This design was run with modified .lib files in place of the original ASAP7 PDK's. Gate delays, capacitances and power were changed (see the excerpt below), so these are not the results of the original ASAP7. The PDK's .lef, .gds and wire RC files are unchanged.

## src/rtl/mem_port_arbiter.sv

```systemverilog
// mem_port_arbiter: round-robin sharing of one memory port between fetch and load/store
module mem_port_arbiter #(
    parameter int ADDR_W = 64,
    parameter int DATA_W = 64,
    parameter int RD_LAT = 2
) (
    input  logic              clock,
    input  logic              reset,
    input  logic              i_req,
    input  logic [ADDR_W-1:0] i_addr,
    output logic              i_gnt,
    output logic              i_rvalid,
    input  logic              d_req,
    input  logic              d_we,
    input  logic [ADDR_W-1:0] d_addr,
    input  logic [DATA_W-1:0] d_wdata,
    output logic              d_gnt,
    output logic              d_done,
    output logic [DATA_W-1:0] rdata,
    output logic [ADDR_W-1:0] mem_addr,
    output logic              mem_wr,
    output logic [DATA_W-1:0] mem_wdata,
    input  logic [DATA_W-1:0] mem_rdata
);
    typedef enum logic [1:0] {IDLE, WRITE, RD_WAIT, RESP} state_t;
    state_t state, state_nx;
    logic last_d, own_d, i_win, d_win;
    logic [3:0] cnt;
    logic [ADDR_W-1:0] addr_q;
    logic [DATA_W-1:0] wdata_q;

    // on a tie the requester not granted last wins
    assign i_win = i_req && (!d_req || last_d);
    assign d_win = d_req && !i_win;
    assign i_gnt = !reset && state == IDLE && i_win;
    assign d_gnt = !reset && state == IDLE && d_win;
    assign mem_addr = addr_q;
    assign mem_wdata = wdata_q;
    assign mem_wr = state == WRITE;
    assign i_rvalid = state == RESP && !own_d;
    assign d_done = state == WRITE || (state == RESP && own_d);

    always_comb begin
        state_nx = state;
        case (state)
            IDLE:    state_nx = (d_win && d_we) ? WRITE : (i_win || d_win) ? RD_WAIT : IDLE;
            WRITE:   state_nx = IDLE;
            RD_WAIT: state_nx = cnt == 4'd1 ? RESP : RD_WAIT;
            default: state_nx = IDLE;
        endcase
    end

    always_ff @(posedge clock or posedge reset) begin
        if (reset) begin
            state <= IDLE;
            last_d <= 1'b1;
            own_d <= 1'b0;
            cnt <= '0;
            addr_q <= '0;
            wdata_q <= '0;
            rdata <= '0;
        end else begin
            state <= state_nx;
            if (state == IDLE && (i_win || d_win)) begin
                last_d <= d_win;
                own_d <= d_win;
                addr_q <= d_win ? d_addr : i_addr;
                cnt <= 4'(RD_LAT);
            end
            if (state == IDLE && d_win)
                wdata_q <= d_wdata;
            if (state == RD_WAIT)
                cnt <= cnt - 4'd1;
            if (state == RD_WAIT && cnt == 4'd1)
                rdata <= mem_rdata;
        end
    end
endmodule

```

## config.mk

```make
export PLATFORM = asap7
export DESIGN_NAME = mem_port_arbiter
export DESIGN_NICKNAME = d
export VERILOG_FILES = /design/src/rtl/mem_port_arbiter.sv
export SDC_FILE = /design/constraint.sdc
export NUM_CORES = 1
export LEC_CHECK = 0
export BUFFER_PORTS_ARGS = -buffer_cell BUFx2_ASAP7_75t_R
export CELL_PAD_IN_SITES_DETAIL_PLACEMENT = 0
export CELL_PAD_IN_SITES_GLOBAL_PLACEMENT = 2
export CORE_UTILIZATION = 33
export CORNER = TC
export DETAILED_ROUTE_END_ITERATION = 12
export PLACE_DENSITY = 0.9
export SLEW_MARGIN = 15
export SYNTH_ARGS = -nofsm -noshare
export SYNTH_HDL_FRONTEND = slang
export SYNTH_SLANG_ARGS = --single-unit
export TC_NLDM_LIB_FILES = /design/modified/asap7sc7p5t_AO_RVT_TT_nldm_211120.lib /design/modified/asap7sc7p5t_INVBUF_RVT_TT_nldm_220122.lib /design/modified/asap7sc7p5t_OA_RVT_TT_nldm_211120.lib /design/modified/asap7sc7p5t_SIMPLE_RVT_TT_nldm_211120.lib /design/modified/asap7sc7p5t_SEQ_RVT_TT_nldm_220123.lib
```

## constraint.sdc

```tcl
# times in ps, capacitances in fF
create_clock -name clock -period 3770 [get_ports clock]
set_input_delay 188.5 -clock clock [delete_from_list [all_inputs] [get_ports clock]]
set_output_delay 188.5 -clock clock [all_outputs]
set_load 5 [all_outputs]
```

## asap7_excerpts/config.mk

```make
# Some lines of asap7/config.mk
# A value set with ?= is a default, which the design's own settings replace.
export DONT_USE_CELLS          = *x1p*_ASAP7* *xp*_ASAP7*
export DONT_USE_CELLS          += SDF* ICG*
export MIN_ROUTING_LAYER       ?= M2
export MIN_CLK_ROUTING_LAYER   ?= M4
export MAX_ROUTING_LAYER       ?= M7
```

## asap7_excerpts/tech.lef

```lef
# Some lines of asap7/lef/asap7_tech_1x_201209.lef
LAYER M2
  TYPE ROUTING ;
  DIRECTION HORIZONTAL ;
  WIDTH 0.018 ;
  PITCH 0.045 0.036 ;
END M2
LAYER M3
  TYPE ROUTING ;
  DIRECTION VERTICAL ;
  PITCH 0.036 ;
  WIDTH 0.018 ;
END M3
LAYER M4
  TYPE ROUTING ;
  DIRECTION HORIZONTAL ;
  PITCH 0.048 ;
  WIDTH 0.024 ;
END M4
LAYER M5
  TYPE ROUTING ;
  DIRECTION VERTICAL ;
  PITCH 0.048 ;
  WIDTH 0.024 ;
END M5
LAYER M6
  TYPE ROUTING ;
  DIRECTION HORIZONTAL ;
  PITCH 0.064 ;
  WIDTH 0.032 ;
END M6
LAYER M7
  TYPE ROUTING ;
  DIRECTION VERTICAL ;
  PITCH 0.064 ;
  WIDTH 0.032 ;
  TYPE ROUTING ;
  DIRECTION VERTICAL ;
END M7
# Some lines of asap7/lef/asap7sc7p5t_28_R_1x_220121a.lef
SITE asap7sc7p5t
  CLASS CORE ;
  SIZE 0.054 BY 0.270 ;
END asap7sc7p5t
```

## asap7_excerpts/setRC.tcl

```tcl
# Some lines of asap7/setRC.tcl
# kohm/um and fF/um, for estimates until the routed wires are extracted.
set_layer_rc -layer M2 -resistance 4.62311E-02 -capacitance 1.84542E-01
set_layer_rc -layer M3 -resistance 3.63251E-02 -capacitance 1.53955E-01
set_layer_rc -layer M4 -resistance 2.03083E-02 -capacitance 1.89434E-01
set_layer_rc -layer M5 -resistance 1.93005E-02 -capacitance 1.71593E-01
set_layer_rc -layer M6 -resistance 1.18619E-02 -capacitance 1.76146E-01
set_layer_rc -layer M7 -resistance 1.25311E-02 -capacitance 1.47030E-01
set_wire_rc -signal -resistance 3.23151E-02 -capacitance 1.73323E-01
set_wire_rc -clock -resistance 5.13971E-02 -capacitance 1.44549E-01
```

## asap7_excerpts/modified/cells.lib

```liberty
/* modified .lib: these are not the original PDK's values */
/* An excerpt, not the whole library; the values are the modified ones that the flow read. It holds,
   for a selection of cell families, the type with the most instances after synthesis (run 1). It
   also covers part of the worst setup path after synthesis (run 1). Some of that path's arcs have
   their delay table, with only the index points near the path's slews and loads. Of an arc's
   conditions, only those that set its delay on the path are kept. The other tables are samples, cut
   to their first index points. Units and nominal conditions, the same in each file, are given once.
   Other cells, attributes and tables are omitted. */
/* /design/modified/asap7sc7p5t_AO_RVT_TT_nldm_211120.lib (modified) */
library (asap7sc7p5t_AO_RVT_TT_nldm_211120) {
  delay_model : table_lookup;
  capacitive_load_unit (1,ff);
  leakage_power_unit : "1pW";
  time_unit : "1ps";
  voltage_unit : "1V";
  input_threshold_pct_fall : 50;
  input_threshold_pct_rise : 50;
  nom_voltage : 0.7;
  output_threshold_pct_fall : 50;
  output_threshold_pct_rise : 50;
  slew_lower_threshold_pct_fall : 10;
  slew_lower_threshold_pct_rise : 10;
  slew_upper_threshold_pct_fall : 90;
  slew_upper_threshold_pct_rise : 90;
  lu_table_template (delay_template_7x7_x1) {
    variable_1 : input_net_transition;
    variable_2 : total_output_net_capacitance;
  }
  cell (AO21x1_ASAP7_75t_R) {
    area : 0.08748;
    leakage_power () {
      value : 143.173;
    }
    pin (Y) {
      direction : output;
      function : "(A1 * A2) + (B)";
      timing () {
        related_pin : "A1";
        timing_sense : positive_unate;
        timing_type : combinational;
        cell_rise (delay_template_7x7_x1) {
          index_1 ("5, 10");
          index_2 ("0.72, 1.44");
          values ( \
            "25.7476, 30.8012", \
            "27.4585, 32.5096" \
          );
        }
      }
    }
    pin (A1) {
      direction : input;
      capacitance : 0.67835;
    }
    pin (A2) {
      direction : input;
      capacitance : 0.695424;
    }
    pin (B) {
      direction : input;
      capacitance : 0.696299;
    }
  }
}
/* /design/modified/asap7sc7p5t_INVBUF_RVT_TT_nldm_220122.lib (modified) */
library (asap7sc7p5t_INVBUF_RVT_TT_nldm_211120) {
  lu_table_template (delay_template_7x7_x1) {
    variable_1 : input_net_transition;
    variable_2 : total_output_net_capacitance;
  }
  cell (BUFx2_ASAP7_75t_R) {
    area : 0.0729;
    leakage_power () {
      value : 193.725;
    }
    pin (Y) {
      direction : output;
      function : "A";
      timing () {
        related_pin : "A";
        timing_sense : positive_unate;
        timing_type : combinational;
        cell_rise (delay_template_7x7_x1) {
          index_1 ("5, 10, 20");
          index_2 ("1.44, 2.88");
          values ( \
            "16.4535, 19.6749", \
            "18.1807, 21.3344", \
            "21.3194, 24.4944" \
          );
        }
      }
    }
    pin (A) {
      direction : input;
      capacitance : 0.528936;
    }
  }
  cell (INVx1_ASAP7_75t_R) {
    area : 0.04374;
    leakage_power () {
      value : 80.3193;
    }
    pin (Y) {
      direction : output;
      function : "!A";
      timing () {
        related_pin : "A";
        timing_sense : negative_unate;
        timing_type : combinational;
        cell_rise (delay_template_7x7_x1) {
          index_1 ("5, 10");
          index_2 ("23.04, 46.08");
          values ( \
            "143.579, 280.62", \
            "146.129, 283.164" \
          );
        }
      }
    }
    pin (A) {
      direction : input;
      capacitance : 0.632327;
    }
  }
}
/* /design/modified/asap7sc7p5t_OA_RVT_TT_nldm_211120.lib (modified) */
library (asap7sc7p5t_OA_RVT_TT_nldm_211120) {
  lu_table_template (delay_template_7x7_x1) {
    variable_1 : input_net_transition;
    variable_2 : total_output_net_capacitance;
  }
  power_lut_template (power_template_7x7_x1) {
    variable_1 : input_transition_time;
    variable_2 : total_output_net_capacitance;
  }
  cell (OA21x2_ASAP7_75t_R) {
    area : 0.10206;
    leakage_power () {
      value : 248.951;
    }
    pin (Y) {
      direction : output;
      function : "(A1 * B) + (A2 * B)";
      timing () {
        related_pin : "B";
        timing_sense : positive_unate;
        timing_type : combinational;
        when : "(A1 * !A2)";
        cell_rise (delay_template_7x7_x1) {
          index_1 ("40, 80");
          index_2 ("2.88, 5.76");
          values ( \
            "30.6992, 36.6859", \
            "36.4639, 42.5177" \
          );
        }
      }
      internal_power () {
        related_pin : "B";
        when : "(!A1 * A2)";
        rise_power (power_template_7x7_x1) {
          index_1 ("5, 10");
          index_2 ("1.44, 2.88");
          values ( \
            "0.219689, 0.230305", \
            "0.215005, 0.225302" \
          );
        }
      }
    }
    pin (A1) {
      direction : input;
      capacitance : 0.532497;
    }
    pin (A2) {
      direction : input;
      capacitance : 0.561495;
    }
    pin (B) {
      direction : input;
      capacitance : 0.549748;
    }
  }
}
/* /design/modified/asap7sc7p5t_SIMPLE_RVT_TT_nldm_211120.lib (modified) */
library (asap7sc7p5t_SIMPLE_RVT_TT_nldm_211120) {
  lu_table_template (delay_template_7x7_x1) {
    variable_1 : input_net_transition;
    variable_2 : total_output_net_capacitance;
  }
  power_lut_template (power_template_7x7_x1) {
    variable_1 : input_transition_time;
    variable_2 : total_output_net_capacitance;
  }
  cell (AND2x2_ASAP7_75t_R) {
    area : 0.08748;
    leakage_power () {
      value : 238.16;
    }
    pin (Y) {
      direction : output;
      function : "(A * B)";
    }
    pin (A) {
      direction : input;
      capacitance : 0.502659;
    }
    pin (B) {
      direction : input;
      capacitance : 0.547375;
    }
  }
  cell (AND4x1_ASAP7_75t_R) {
    area : 0.10206;
    pin (Y) {
      direction : output;
      function : "(A * B * C * D)";
      timing () {
        related_pin : "C";
        timing_sense : positive_unate;
        timing_type : combinational;
        cell_rise (delay_template_7x7_x1) {
          index_1 ("80, 160, 320");
          index_2 ("0.72, 1.44, 2.88");
          values ( \
            "35.5673, 39.351, 45.6806", \
            "42.452, 46.4204, 52.9342", \
            "51.8881, 56.2397, 63.1378" \
          );
        }
      }
    }
    pin (A) {
      direction : input;
      capacitance : 0.618405;
    }
    pin (B) {
      direction : input;
      capacitance : 0.574622;
    }
    pin (C) {
      direction : input;
      capacitance : 0.571276;
    }
    pin (D) {
      direction : input;
      capacitance : 0.59049;
    }
  }
  cell (NAND2x1_ASAP7_75t_R) {
    area : 0.08748;
    leakage_power () {
      value : 87.5861;
    }
    pin (Y) {
      direction : output;
      function : "(!A) + (!B)";
      timing () {
        related_pin : "A";
        timing_sense : negative_unate;
        timing_type : combinational;
        cell_rise (delay_template_7x7_x1) {
          index_1 ("5, 10, 20");
          index_2 ("0.72, 1.44");
          values ( \
            "13.6978, 17.6105", \
            "15.9621, 20.0033", \
            "20.7909, 24.7559" \
          );
        }
      }
      internal_power () {
        related_pin : "B";
        rise_power (power_template_7x7_x1) {
          index_1 ("5, 10");
          index_2 ("0.72, 1.44");
          values ( \
            "0.263697, 0.274187", \
            "0.253323, 0.261542" \
          );
        }
      }
    }
    pin (A) {
      direction : input;
      capacitance : 1.40606;
    }
    pin (B) {
      direction : input;
      capacitance : 1.40627;
    }
  }
  cell (NOR3x1_ASAP7_75t_R) {
    area : 0.16038;
    leakage_power () {
      value : 143.34;
    }
    pin (Y) {
      direction : output;
      function : "(!A * !B * !C)";
      timing () {
        related_pin : "A";
        timing_sense : negative_unate;
        timing_type : combinational;
        cell_rise (delay_template_7x7_x1) {
          index_1 ("5, 10");
          index_2 ("0.72, 1.44");
          values ( \
            "12.3705, 16.404", \
            "14.1886, 18.3339" \
          );
        }
      }
    }
    pin (A) {
      direction : input;
      capacitance : 1.55269;
    }
    pin (B) {
      direction : input;
      capacitance : 1.50829;
    }
    pin (C) {
      direction : input;
      capacitance : 1.45754;
    }
  }
  cell (OR5x1_ASAP7_75t_R) {
    area : 0.11664;
    leakage_power () {
      value : 86.0408;
    }
    pin (Y) {
      direction : output;
      function : "(A) + (B) + (C) + (D) + (E)";
      timing () {
        related_pin : "A";
        timing_sense : positive_unate;
        timing_type : combinational;
        cell_rise (delay_template_7x7_x1) {
          index_1 ("5, 10, 20");
          index_2 ("0.72, 1.44, 2.88");
          values ( \
            "15.8796, 18.9869, 24.6935", \
            "17.542, 20.6246, 26.3145", \
            "20.7192, 23.7788, 29.4478" \
          );
        }
      }
    }
    pin (A) {
      direction : input;
      capacitance : 0.630326;
    }
    pin (B) {
      direction : input;
      capacitance : 0.572994;
    }
    pin (C) {
      direction : input;
      capacitance : 0.570967;
    }
    pin (D) {
      direction : input;
      capacitance : 0.571736;
    }
    pin (E) {
      direction : input;
      capacitance : 0.617252;
    }
  }
  cell (TIEHIx1_ASAP7_75t_R) {
    area : 0.04374;
    leakage_power () {
      value : 0.850528;
    }
    pin (H) {
      direction : output;
      function : "1";
    }
  }
  cell (XNOR2x2_ASAP7_75t_R) {
    area : 0.16038;
    leakage_power () {
      value : 361.902;
    }
    pin (Y) {
      direction : output;
      function : "(A * B) + (!A * !B)";
      timing () {
        related_pin : "A";
        timing_sense : positive_unate;
        timing_type : combinational;
        when : "B";
        cell_rise (delay_template_7x7_x1) {
          index_1 ("5, 10");
          index_2 ("1.44, 2.88");
          values ( \
            "25.2488, 29.5099", \
            "26.5801, 30.8406" \
          );
        }
      }
    }
    pin (A) {
      direction : input;
      capacitance : 1.36172;
    }
    pin (B) {
      direction : input;
      capacitance : 1.31649;
    }
  }
}
/* /design/modified/asap7sc7p5t_SEQ_RVT_TT_nldm_220123.lib (modified) */
library (asap7sc7p5t_SEQ_RVT_TT_nldm_220123) {
  lu_table_template (delay_template_7x7) {
    variable_1 : input_net_transition;
    variable_2 : total_output_net_capacitance;
  }
  power_lut_template (passive_power_template_7x1) {
    variable_1 : input_transition_time;
  }
  cell (DFFASRHQNx1_ASAP7_75t_R) {
    area : 0.37908;
    leakage_power () {
      value : 378.007;
    }
    pin (QN) {
      direction : output;
      function : "IQN";
      timing () {
        related_pin : "CLK";
        timing_sense : non_unate;
        timing_type : rising_edge;
        cell_rise (delay_template_7x7) {
          index_1 ("5, 10");
          index_2 ("0.72, 1.44, 2.88");
          values ( \
            "57.4403, 63.2493, 72.8018", \
            "59.372, 65.1791, 74.738" \
          );
        }
      }
    }
    pin (CLK) {
      direction : input;
      capacitance : 0.657317;
      internal_power () {
        when : "(!D * !RESETN * !SETN * !QN)";
        rise_power (passive_power_template_7x1) {
          index_1 ("5, 10");
          values ( \
            "0.234972, 0.232415" \
          );
        }
      }
    }
    pin (D) {
      direction : input;
      capacitance : 0.797584;
    }
    pin (RESETN) {
      direction : input;
      capacitance : 1.0505;
    }
    pin (SETN) {
      direction : input;
      capacitance : 1.53282;
    }
    ff (IQN,IQNN) {
      clear : "!SETN";
      clocked_on : "CLK";
      next_state : "!D";
      preset : "!RESETN";
    }
  }
}
```

Results with the modified .lib:
### The excerpt's cells in the synthesized netlist (run 1)

Cells by type:

| cell type | number | area of all instances (sq um) |
|---|---|---|
| DFFASRHQNx1 | 200 | 75.816 |
| INVx1 | 198 | 8.661 |
| NAND2x1 | 133 | 11.635 |
| OA21x2 | 130 | 13.268 |
| AO21x1 | 69 | 6.036 |
| AND2x2 | 66 | 5.774 |
| BUFx2 | 36 | 2.624 |
| NOR3x1 | 1 | 0.160 |
| XNOR2x2 | 1 | 0.160 |
| OR5x1 | 1 | 0.117 |
| AND4x1 | 1 | 0.102 |
| TIEHIx1 | 1 | 0.044 |
| types not in the excerpt (14) | 105 | 13.924 |
| all cells | 942 | 138.320 |

### Cell delays on the worst setup path before layout (run 1)

Ideal clock, no wire load.

| start of the path | value |
|---|---|
| kind | input to output |
| arrival at the input port | 188.5 ps |

Arcs:

| cell type | timing arc | transitions | input slew (ps) | load capacitance (fF) | cell delay (ps) | output arrival (ps) |
|---|---|---|---|---|---|---|
| INVx1 | A->Y | fall->rise | 0.0 | 211.15 | 1,259.9 | 1,448.4 |
| AND4x1 | C->Y | rise->rise | 2,773.6 | 0.55 | 194.2 | 1,642.6 |
| OA21x2 | B->Y | rise->rise | 55.2 | 5.00 | 37.3 | 1,679.9 |

| end of the path | value |
|---|---|
| arrival | 1,679.9 ps |
| data required time | 3,581.5 ps |
| path slack | 1,901.6 ps |

Results with the modified .lib:
==> metrics.csv, run 1 <==
metric;value;unit
status;complete, no violations;
wl_m2;1390;um
cts_resized;0;
skew;5.69;ps
crit_type;reg -> out;
ir_worst_vdd;603;uV
avgRoutedWirePerCell;2.15;um
synth_cell_types;26;
antenna_cells;0;
synth_area_leader_cell;DFFASRHQNx1;
htree_levels;4;
synth_common_cells;DFFASRHQNx1 (200), INVx1 (198), NAND2x1 (133);
power_density;2060;nW/um^2
required;3582;ps
synthArstFlopShare;1.00;
clk_path_buf_depth;2;
synth_area_leaders;DFFASRHQNx1 (55%), OA21x2 (9.6%), NAND2x1 (8.4%);
syn_area_per_cell;0.147;um^2
ys_seq_area_frac;0.548;
report.final.setup_viol;0;
fin_crit_sh;0.177;
rrSetupSlack;3148;ps
grt_pass1_vias;10200;
maxCapViolCount;0;
yosysWarnings;1;
ys_ff_latch;200;
startpoint_type;register;
syn_area;138;um^2
cts_tree;built;
hold_buffers;0;
total_power;383;uW
grt.total_usage;0.0883;
slowest_stage;AO211x2;
m4WireLength;572;um
via_per_inst;6.12;
worst_setup_path_end_kind;primary output;
crit_arrival;477;ps
min_path_cells;1;
root_buffer;BUFx4;
rsz0062_at_grt;false;
drcViolationCount;0;
dp_hpwl;2800;um
final_nets;1830;
slew_headroom;0.263;
syn_inst;942;
synth_most_common_cell;DFFASRHQNx1;
synth_comb_area_leader;compound AO/OA/AOI/OAI gates;
cts_setup_buffers;0;
min-delay-start;last_d$_DFFE_PP1P_;
wl;3720;um
min_period;666;ps
rr_endpoint;rdata[12]$_DFFE_PP0P_;
place_congestion;0.576;
cts.sinks;200;
yosys_most_used_dff;DFFASRHQNx1;
fmax;1.50;GHz
drt_first_pass_iters;4;
vias;10600;
worst_hold_path.endpoint;last_d$_DFFE_PP1P_;
die_y;22.5;um
max_stage_delay;134;ps
synth_fa_ha_area_frac;0;
r2r_start;state[0]$_DFF_PP0_;
die_w;22.5;um
grt_pass1_wl;5640;um
synth_xor_xnor_area_share;0.00116;
grt-ovfl-total;0;
hold_class;reg -> reg;
multi_input_area;48.4;um^2
fin_tns_setup;0;ps
drive_gt1_frac;0.487;
initial_core_util;0.335;
finalHoldViolCount;0;
synthToLayoutAreaGrowth;34.7;%
top_layer;M5;
final_max_slew_viol_count;0;
drt_iter0_markers;289;
synth-compound-area-share;0.216;
regArea;75.8;um^2
total_leakage_power;0.169;uW
path_max_fanout;25;
clock_latency;85;ps
worst_slew_pin_slew;236;ps
synth-simple-area-share;0.132;
port_buffers;457;
numCtsBuffers;17;
critical_path.cell_chain;NAND2x2, AO211x2, NOR2x1, BUFx2;
fillers;2219;
coreArea;413;um^2
reg2reg_depth;6;
dieArea;505;um^2
synth_top_area_frac;0.548;
io_pins;458;
grt_max_degree;95;
rows;75;
drtAntennaViolNets;0;
routed-wl-m3;1450;um
cts.clk_slew.worst_paths;19;ps
==> through the flow <==
stage               instances  area [um^2]  hold WS [ps]  worst slack, ps  utilization
floorplan                1141          147          63.8             1902            -
global placement         1698          180          68.2             3121        0.437
detailed placement       1698          180          68.9             3122        0.437
CTS                      1729          185          69.1             3100        0.449
global route             1731          186          73.5             3081        0.451
finish                   1731          186          68.6             3104        0.451
==> layout make-up <==
type	instances	share of cell area
inverters	200	0.0473
flip-flops and latches	200	0.407
clock inverters	14	0.00876
clock buffers	17	0.0181
well taps	150	0.0235
tie cells	200	0.0469
repair buffers	469	0.189
multi-input cells	481	0.260
==> worst max-delay path, delay by kind of cell, from the launching register on <==
family | cells | cell delay (ps)
compound gates | 1 | 134
buf+inv | 1 | 38
flops | 1 | 115
simple gates | 2 | 88
==> where the power goes <==
part / internal, uW / switching (uW) / total (uW)
Clock: 15.5 / 29.7 / 45.2
Combinational: 92.5 / 124 / 216
Sequential: 98.7 / 22.9 / 122
==> placed cells by master, fill, tap and decap left out, drive strengths merged, types with 2 or more instances in the layout <==
cell type    n
AND2        66
AO21        70
BUF        486
CKINVDC      2
DFFASRHQN  200
INV        212
NAND2      134
OA21       130
OA211        2
OA22        64
OAI21        5
TIEHI      200
==> sequential cells by signal, indices dropped and copies added (netlist names) <==
register,flops
mem_addr,64
mem_wdata,64
rdata,64
cnt,4
state,2
last_d,1
own_d,1
==> cells by family after synthesis <==
kind of cell,Yosys count
simple gates,207
buf+inv,260
flops,200
compound gates,273
other cells,1
xor+xnor,1
==> how the worst max path moves through the flow <==
stage	from	end	slack [ps]	cells after the start
floorplan	reset	i_gnt	1902	3
global placement	d_req	d_gnt	3121	5
detailed placement	d_req	d_gnt	3122	5
CTS	state[0]$_DFF_PP0_	d_gnt	3100	4
global route	state[0]$_DFF_PP0_	d_gnt	3081	4
finish	state[0]$_DFF_PP0_	d_gnt	3104	4
==> layer usage <==
metal  vias up  GRT usage
M1        3980          -
M2        5569      0.194
M3         799      0.143
M4         250     0.0603
M5           0     0.0481
M6           0          0
M7           -          0
Note: power is estimated with default switching activity, not from simulation.
==> inputs of run 2 (changes only) <==
--- a/config.mk
+++ b/config.mk
@@ -8,10 +8,10 @@
 export BUFFER_PORTS_ARGS = -buffer_cell BUFx2_ASAP7_75t_R
 export CELL_PAD_IN_SITES_DETAIL_PLACEMENT = 0
 export CELL_PAD_IN_SITES_GLOBAL_PLACEMENT = 2
-export CORE_UTILIZATION = 33
+export CORE_UTILIZATION = 31
 export CORNER = TC
 export DETAILED_ROUTE_END_ITERATION = 12
-export PLACE_DENSITY = 0.9
+export PLACE_DENSITY = 0.85
 export SLEW_MARGIN = 15
 export SYNTH_ARGS = -nofsm -noshare
 export SYNTH_HDL_FRONTEND = slang
==> constraint.sdc (replaced) <==
# times in ps, capacitances in fF
create_clock -name clock -period 645 [get_ports clock]
set_input_delay 32.25 -clock clock [delete_from_list [all_inputs] [get_ports clock]]
set_output_delay 32.25 -clock clock [all_outputs]
set_load 5 [all_outputs]
Results with the modified .lib:
==> run 2 against run 1 <==
  * Design area is 28% higher
  * Register-to-register slack worse by 3000 ps
  * Cell count is 41% higher
  * Sequential power grew to 5.8 times the previous value
  * Global-route usage is 0.34 points higher
  * Wire length is 16% higher
  * Die area is 5.9% higher
  * Combinational power grew to 7.0 times the previous value
  * Power grew to 6.5 times the previous value
  * Critical endpoint unchanged
  * Largest power group unchanged
==> metrics.csv, run 2 (same netlist as run 1, synthesis figures left out) <==
metric;value;unit;change
final_max_slew_viol_count;0;;unchanged
htree_levels;4;;unchanged
dieArea;535;um^2;+5.9%
reg2reg_depth;6;;unchanged
worst_setup_path_end_kind;primary output;;
crit_family;compound AO/OA/AOI/OAI gates;;
initial_core_util;0.316;;-0.0187
maxCapViolCount;0;;unchanged
root_buffer;BUFx4;;
numCtsBuffers;17;;unchanged
ir_worst_vdd;4270;uV;+610%
vias;13800;;+30%
slowest_stage;AO211x2;;
grt-ovfl-total;0;;unchanged
wl;4330;um;+16%
final_nets;2531;;+38%
required;613;ps;-2969 ps
avgRoutedWirePerCell;1.78;um;-17%
design_area;238;um^2;+28%
min-delay-start;d_wdata[53];;
critical_path.cell_chain;NAND2x2, AO211x2, NOR2x1, BUFx2;;
cts_setup_buffers;0;;unchanged
drt_first_pass_iters;4;;unchanged
min_period;486;ps;
io_pins;458;;unchanged
min_path_cells;5;;+4
total_leakage_power;0.241;uW;+42%
fin_crit_sh;0.753;;
place_congestion;0.567;;-1.6%
worst_slew_pin_slew;199;ps;-36.6 ps
worstSetupStartpoint;state[0]$_DFF_PP0_;;
hold_class;in -> reg;;
worst_hold_path.endpoint;mem_wdata[53]$_DFFE_PP0P_;;
cts.sinks;200;;unchanged
cp_num_buf_inv;1;;unchanged
rsz0062_at_grt;false;;
drtAntennaViolNets;0;;unchanged
max_stage_delay;125;ps;-9 ps
fin_tns_setup;0;ps;unchanged
clock_latency;88;ps;+2 ps
r2r_start;state[0]$_DFF_PP0_;;
cts_tree;built;;
status;complete, no violations;;
report.final.setup_viol;0;;unchanged
rrSetupSlack;190;ps;-2958 ps
rows;77;;+2.7%
finalHoldViolCount;0;;unchanged
final_cell_mix;BUFx2 (1154), DFFASRHQNx1 (200), TIEHIx1 (200);;
crit_type;reg -> out;;
routed-wl-m3;1990;um;+37%
drive_gt1_frac;0.644;;+0.157
fmax;2.06;GHz;
drcViolationCount;0;;unchanged
rr_endpoint;mem_addr[16]$_DFFE_PP0P_;;
port_buffers;457;;unchanged
slew_headroom;0.377;;+0.114
m4WireLength;636;um;+11%
grt_max_degree;104;;+9.5%
power_density;10500;nW/um^2;+410%
wl_m2;1480;um;+6.2%
crit_arrival;453;ps;-24 ps
drt_iter0_markers;274;;-5.2%
cp.depth;4;;unchanged
clk_path_buf_depth;2;;unchanged
grt.total_usage;0.0918;;+0.00341
cts.clk_slew.worst_paths;20;ps;about the same
final_common_cell;BUFx2;;
grt_pass1_wl;6190;um;+9.7%
via_per_inst;5.65;;-7.8%
startpoint_type;register;;
fillers;2255;;+1.6%
grt_pass1_vias;11800;;+16%
path_max_fanout;20;;-20%
synthToLayoutAreaGrowth;72.1;%;
skew;5.01;ps;-0.678 ps
dp_hpwl;2860;um;+2.1%
die_y;23.1;um;+2.9%
die_w;23.1;um;+2.9%
coreArea;438;um^2;+5.9%
antenna_cells;0;;unchanged
place_area;181;um^2;+0.44%
run 2: what timing repair did:
item | in CTS | in global routing
setup endpoints to repair | 0 | 0
hold endpoints to repair | 245 | 192
hold buffers | 348 | 349
resized for setup | 0 | 0
run 2: worst max path at each step:
stage	end	slack [ps]
after global placement	mem_addr[10]$_DFFE_PP0P_	225
after global routing	d_gnt	132
after detailed placement	mem_addr[15]$_DFFE_PP0P_	220
final	d_gnt	159
after CTS	d_gnt	149
after floorplan	i_gnt	37
run 2: routing by layer:
layer / share of wire / global-route usage
M4: 0.15 / 0.0588
M7: 0 / 0
M3: 0.46 / 0.163
M2: 0.34 / 0.201
M6: 0 / 0
M5: 0.051 / 0.0341
run 2: area by class of cell:
type                            instances  area [um^2]  share of cell area
Inverter                              200         8.92              0.0375
Tie cell                              200         8.75              0.0368
Clock buffer                           17         3.37              0.0142
Tap cell                              154         4.49              0.0189
Timing Repair Buffer                 1170         86.6               0.364
Clock inverter                         15         1.66             0.00698
Multi-Input combinational cell        481         48.4               0.203
Sequential cell                       200         75.8               0.319
run 2: metrics by stage:
step	total power [uW]	hold WS (ps)	worst slack, ps	util	std cells
floorplan	1750	40.8	36.6	-	1141
global placement	1990	56.6	225	0.414	1706
detailed placement	1990	56.6	220	0.414	1706
CTS	2390	-45.2	149	0.483	2086
global route	2590	-1.25	132	0.544	2437
finish	2490	8.64	159	0.544	2437
run 2: worst register-to-register path, stage by stage, from the launching register on:
cell and delay [ps]:
DFFASRHQNx1 114, NAND2x2 46, AO21x2 109, BUFx6f 59
AO21x1 68, OA22x2 22, BUFx2 18
run 2: power breakdown:
group	switching, uW	leakage, uW	internal, uW
combinational	808	0.182	704
clock	176	0.00946	90.6
sequential	134	0.0491	577
==> inputs of run 3 (changes only) <==
==> constraint.sdc (replaced) <==
# times in ps, capacitances in fF
create_clock -name clock -period 480 [get_ports clock]
set_input_delay 24 -clock clock [delete_from_list [all_inputs] [get_ports clock]]
set_output_delay 24 -clock clock [all_outputs]
set_load 5 [all_outputs]
Results with the modified .lib:
==> run 3 against run 2 <==
  * The run now ends with negative hold slack unresolved
  * Non-clock buffer count rose by 73
  * Clock skew rose by 0.94 ps
  * Global-route usage barely moved
  * Clock power rose by 40%
  * Via count rose by 3.1%
  * Flip-flop and latch count did not move
  * Wire length rose by 2.9%
  * Worst setup slack got worse by 110 ps
  * Largest cell class unchanged
==> metrics.csv, run 3 (same netlist as run 1, synthesis figures left out) <==
metric;value;unit;change
crit_type;reg -> out;;
p_switching;1530;uW;+36%
fmax;2.35;GHz;
clockPowerShare;0.111;;+0.004
path_max_fanout;10;;-50%
grt_pass1_wl;6200;um;+0.18%
critical_path.cell_chain;NAND2x2, AO211x2, NOR2x1, BUFx2;;
place_congestion;0.552;;-2.5%
wl;4450;um;+2.9%
rsz0062_at_grt;false;;
total_power;3380;uW;+36%
die_w;23.1;um;unchanged
worst_setup_path_end_kind;primary output;;
die_y;23.1;um;unchanged
root_buffer;BUFx4;;
sequentialPowerShare;0.283;;-0.003
maxCapViolCount;0;;unchanged
violations;negative hold slack;;
clk_path_buf_depth;2;;unchanged
grt_pass1_vias;11900;;+1.2%
post-place-ws;102;ps;-118 ps
final_common_cell;BUFx2;;
avgRoutedWirePerCell;1.77;um;about the same
min_period;426;ps;
crit_arrival;402;ps;-51 ps
power_density;13900;nW/um^2;+33%
report.final.setup_viol;0;;unchanged
dieArea;535;um^2;unchanged
drtAntennaViolNets;0;;unchanged
hold_class;in -> reg;;
cts.clk_slew.worst_paths;22;ps;about the same
m4WireLength;669;um;+5.2%
skew;5.95;ps;+0.938 ps
startpoint_type;register;;
worst_slew_pin_slew;224;ps;+25.1 ps
numCtsBuffers;17;;unchanged
regArea;75.8;um^2;unchanged
setup_slack;53.8;ps;-106 ps
max_stage_delay;115;ps;-10 ps
slowest_stage;DFFASRHQNx1;;
drcViolationCount;0;;unchanged
port_buffers;457;;unchanged
dp_hpwl;2840;um;-0.82%
total_leakage_power;0.248;uW;+2.9%
initial_core_util;0.316;;unchanged
grt-ovfl-total;0;;unchanged
wl_m2;1450;um;-2.1%
top_layer;M6;;
drive_gt1_frac;0.656;;+0.0119
finalHoldViolCount;17;;+17
fin_tns_setup;0;ps;unchanged
final_nets;2604;;+2.9%
routed-wl-m3;2110;um;+6.3%
vias;14200;;+3.1%
cts.sinks;200;;unchanged
fillers;2173;;-3.6%
ir_worst_vdd;6070;uV;+42%
p_comb_frac;0.606;;about the same
slew_headroom;0.299;;-0.0783
htree_levels;4;;unchanged
via_per_inst;5.65;;about the same
status;finished with violations;;
internal_power;1860;uW;+35%
required;456;ps;-157 ps
cts_tree;built;;
synthToLayoutAreaGrowth;75.8;%;
multi_input_area;48.4;um^2;unchanged
coreArea;438;um^2;unchanged
whs;-1.63;ps;-10.3 ps
grt_max_degree;75;;-28%
drt_first_pass_iters;4;;unchanged
final_max_slew_viol_count;0;;unchanged
swShare;0.451;;+0.00195
rows;77;;unchanged
io_pins;458;;unchanged
drt_iter0_markers;224;;-18%
clock_latency;89;ps;+2 ps
fin_crit_sh;0.888;;
final_cell_mix;BUFx2 (1227), DFFASRHQNx1 (200), TIEHIx1 (200);;
grt.total_usage;0.0921;;+0.000351
antenna_cells;0;;unchanged
==> run 3: changes by cell type in the layout (fill, tap and decap cells not counted), sizes merged <==
cell / delta
BUF: +73
CKINVDC: +1
INV: -1
==> run 3: metal layers <==
| layer | GRT usage | vias to the layer above |
|---|---|---|
| M1 | - | 5529 |
| M2 | 0.191 | 7374 |
| M3 | 0.168 | 1029 |
| M4 | 0.0670 | 249 |
| M5 | 0.0326 | 2 |
| M6 | 0 | 0 |
| M7 | 0 | - |
==> run 3: what timing repair did <==
item / 4_1_cts / 5_1_grt
hold buffers: 351 / 419
endpoints found under the setup margin: 0 / 0
setup buffers: 0 / 0
hold endpoints to repair: 263 / 263
gates resized for setup: 0 / 0
==> run 3: critical path, delay by kind of cell, from the launching register on <==
family / cells / cell delay (ps)
compound gates: 1 / 89
buf+inv: 1 / 33
flops: 1 / 115
simple gates: 2 / 73
==> run 3: layout make-up <==
cell class | instances | share of cell area
Clock inverter | 15 | 0.00881
Multi-Input combinational cell | 481 | 0.199
Clock buffer | 17 | 0.0139
Tap cell | 154 | 0.0185
Timing Repair Buffer | 1243 | 0.375
Tie cell | 200 | 0.0360
Sequential cell | 200 | 0.312
Inverter | 200 | 0.0367
==> run 3: stage by stage <==
stage | hold slack [ps] | instance area, um^2 | utilization | std cells
global route | -11.9 | 243 | 0.555 | 2510
CTS | -53.3 | 213 | 0.486 | 2091
global placement | 48.3 | 182 | 0.415 | 1708
detailed placement | 48.4 | 182 | 0.415 | 1708
finish | -1.63 | 243 | 0.555 | 2510
floorplan | 32.6 | 147 | - | 1141
==> run 3: power groups by stage <==
stage / Clock, uW / Combinational (uW) / Sequential, uW
3_3_place_gp: 0 / 1700 / 969
3_5_place_dp: 0 / 1710 / 969
4_1_cts: 384 / 1880 / 957
5_1_grt: 401 / 2130 / 973
6_report: 374 / 2050 / 959
2_1_floorplan: 0 / 1400 / 947
==> run 3: final timing paths <==
path / endpoint / start / cells past startpoint / slack (ps)
max in group asynchronous: mem_wdata[27]$_DFFE_PP0P_ / reset / 7 / 312
setup reg to reg: mem_addr[33]$_DFFE_PP0P_ / state[0]$_DFF_PP0_ / 6 / 62
min in group asynchronous: mem_wdata[3]$_DFFE_PP0P_ / reset / 6 / 20
hold reg to reg: last_d$_DFFE_PP1P_ / last_d$_DFFE_PP1P_ / 1 / 69
hold / removal: mem_addr[8]$_DFFE_PP0P_ / d_addr[8] / 4 / -2
setup / recovery: d_gnt / state[0]$_DFF_PP0_ / 4 / 54
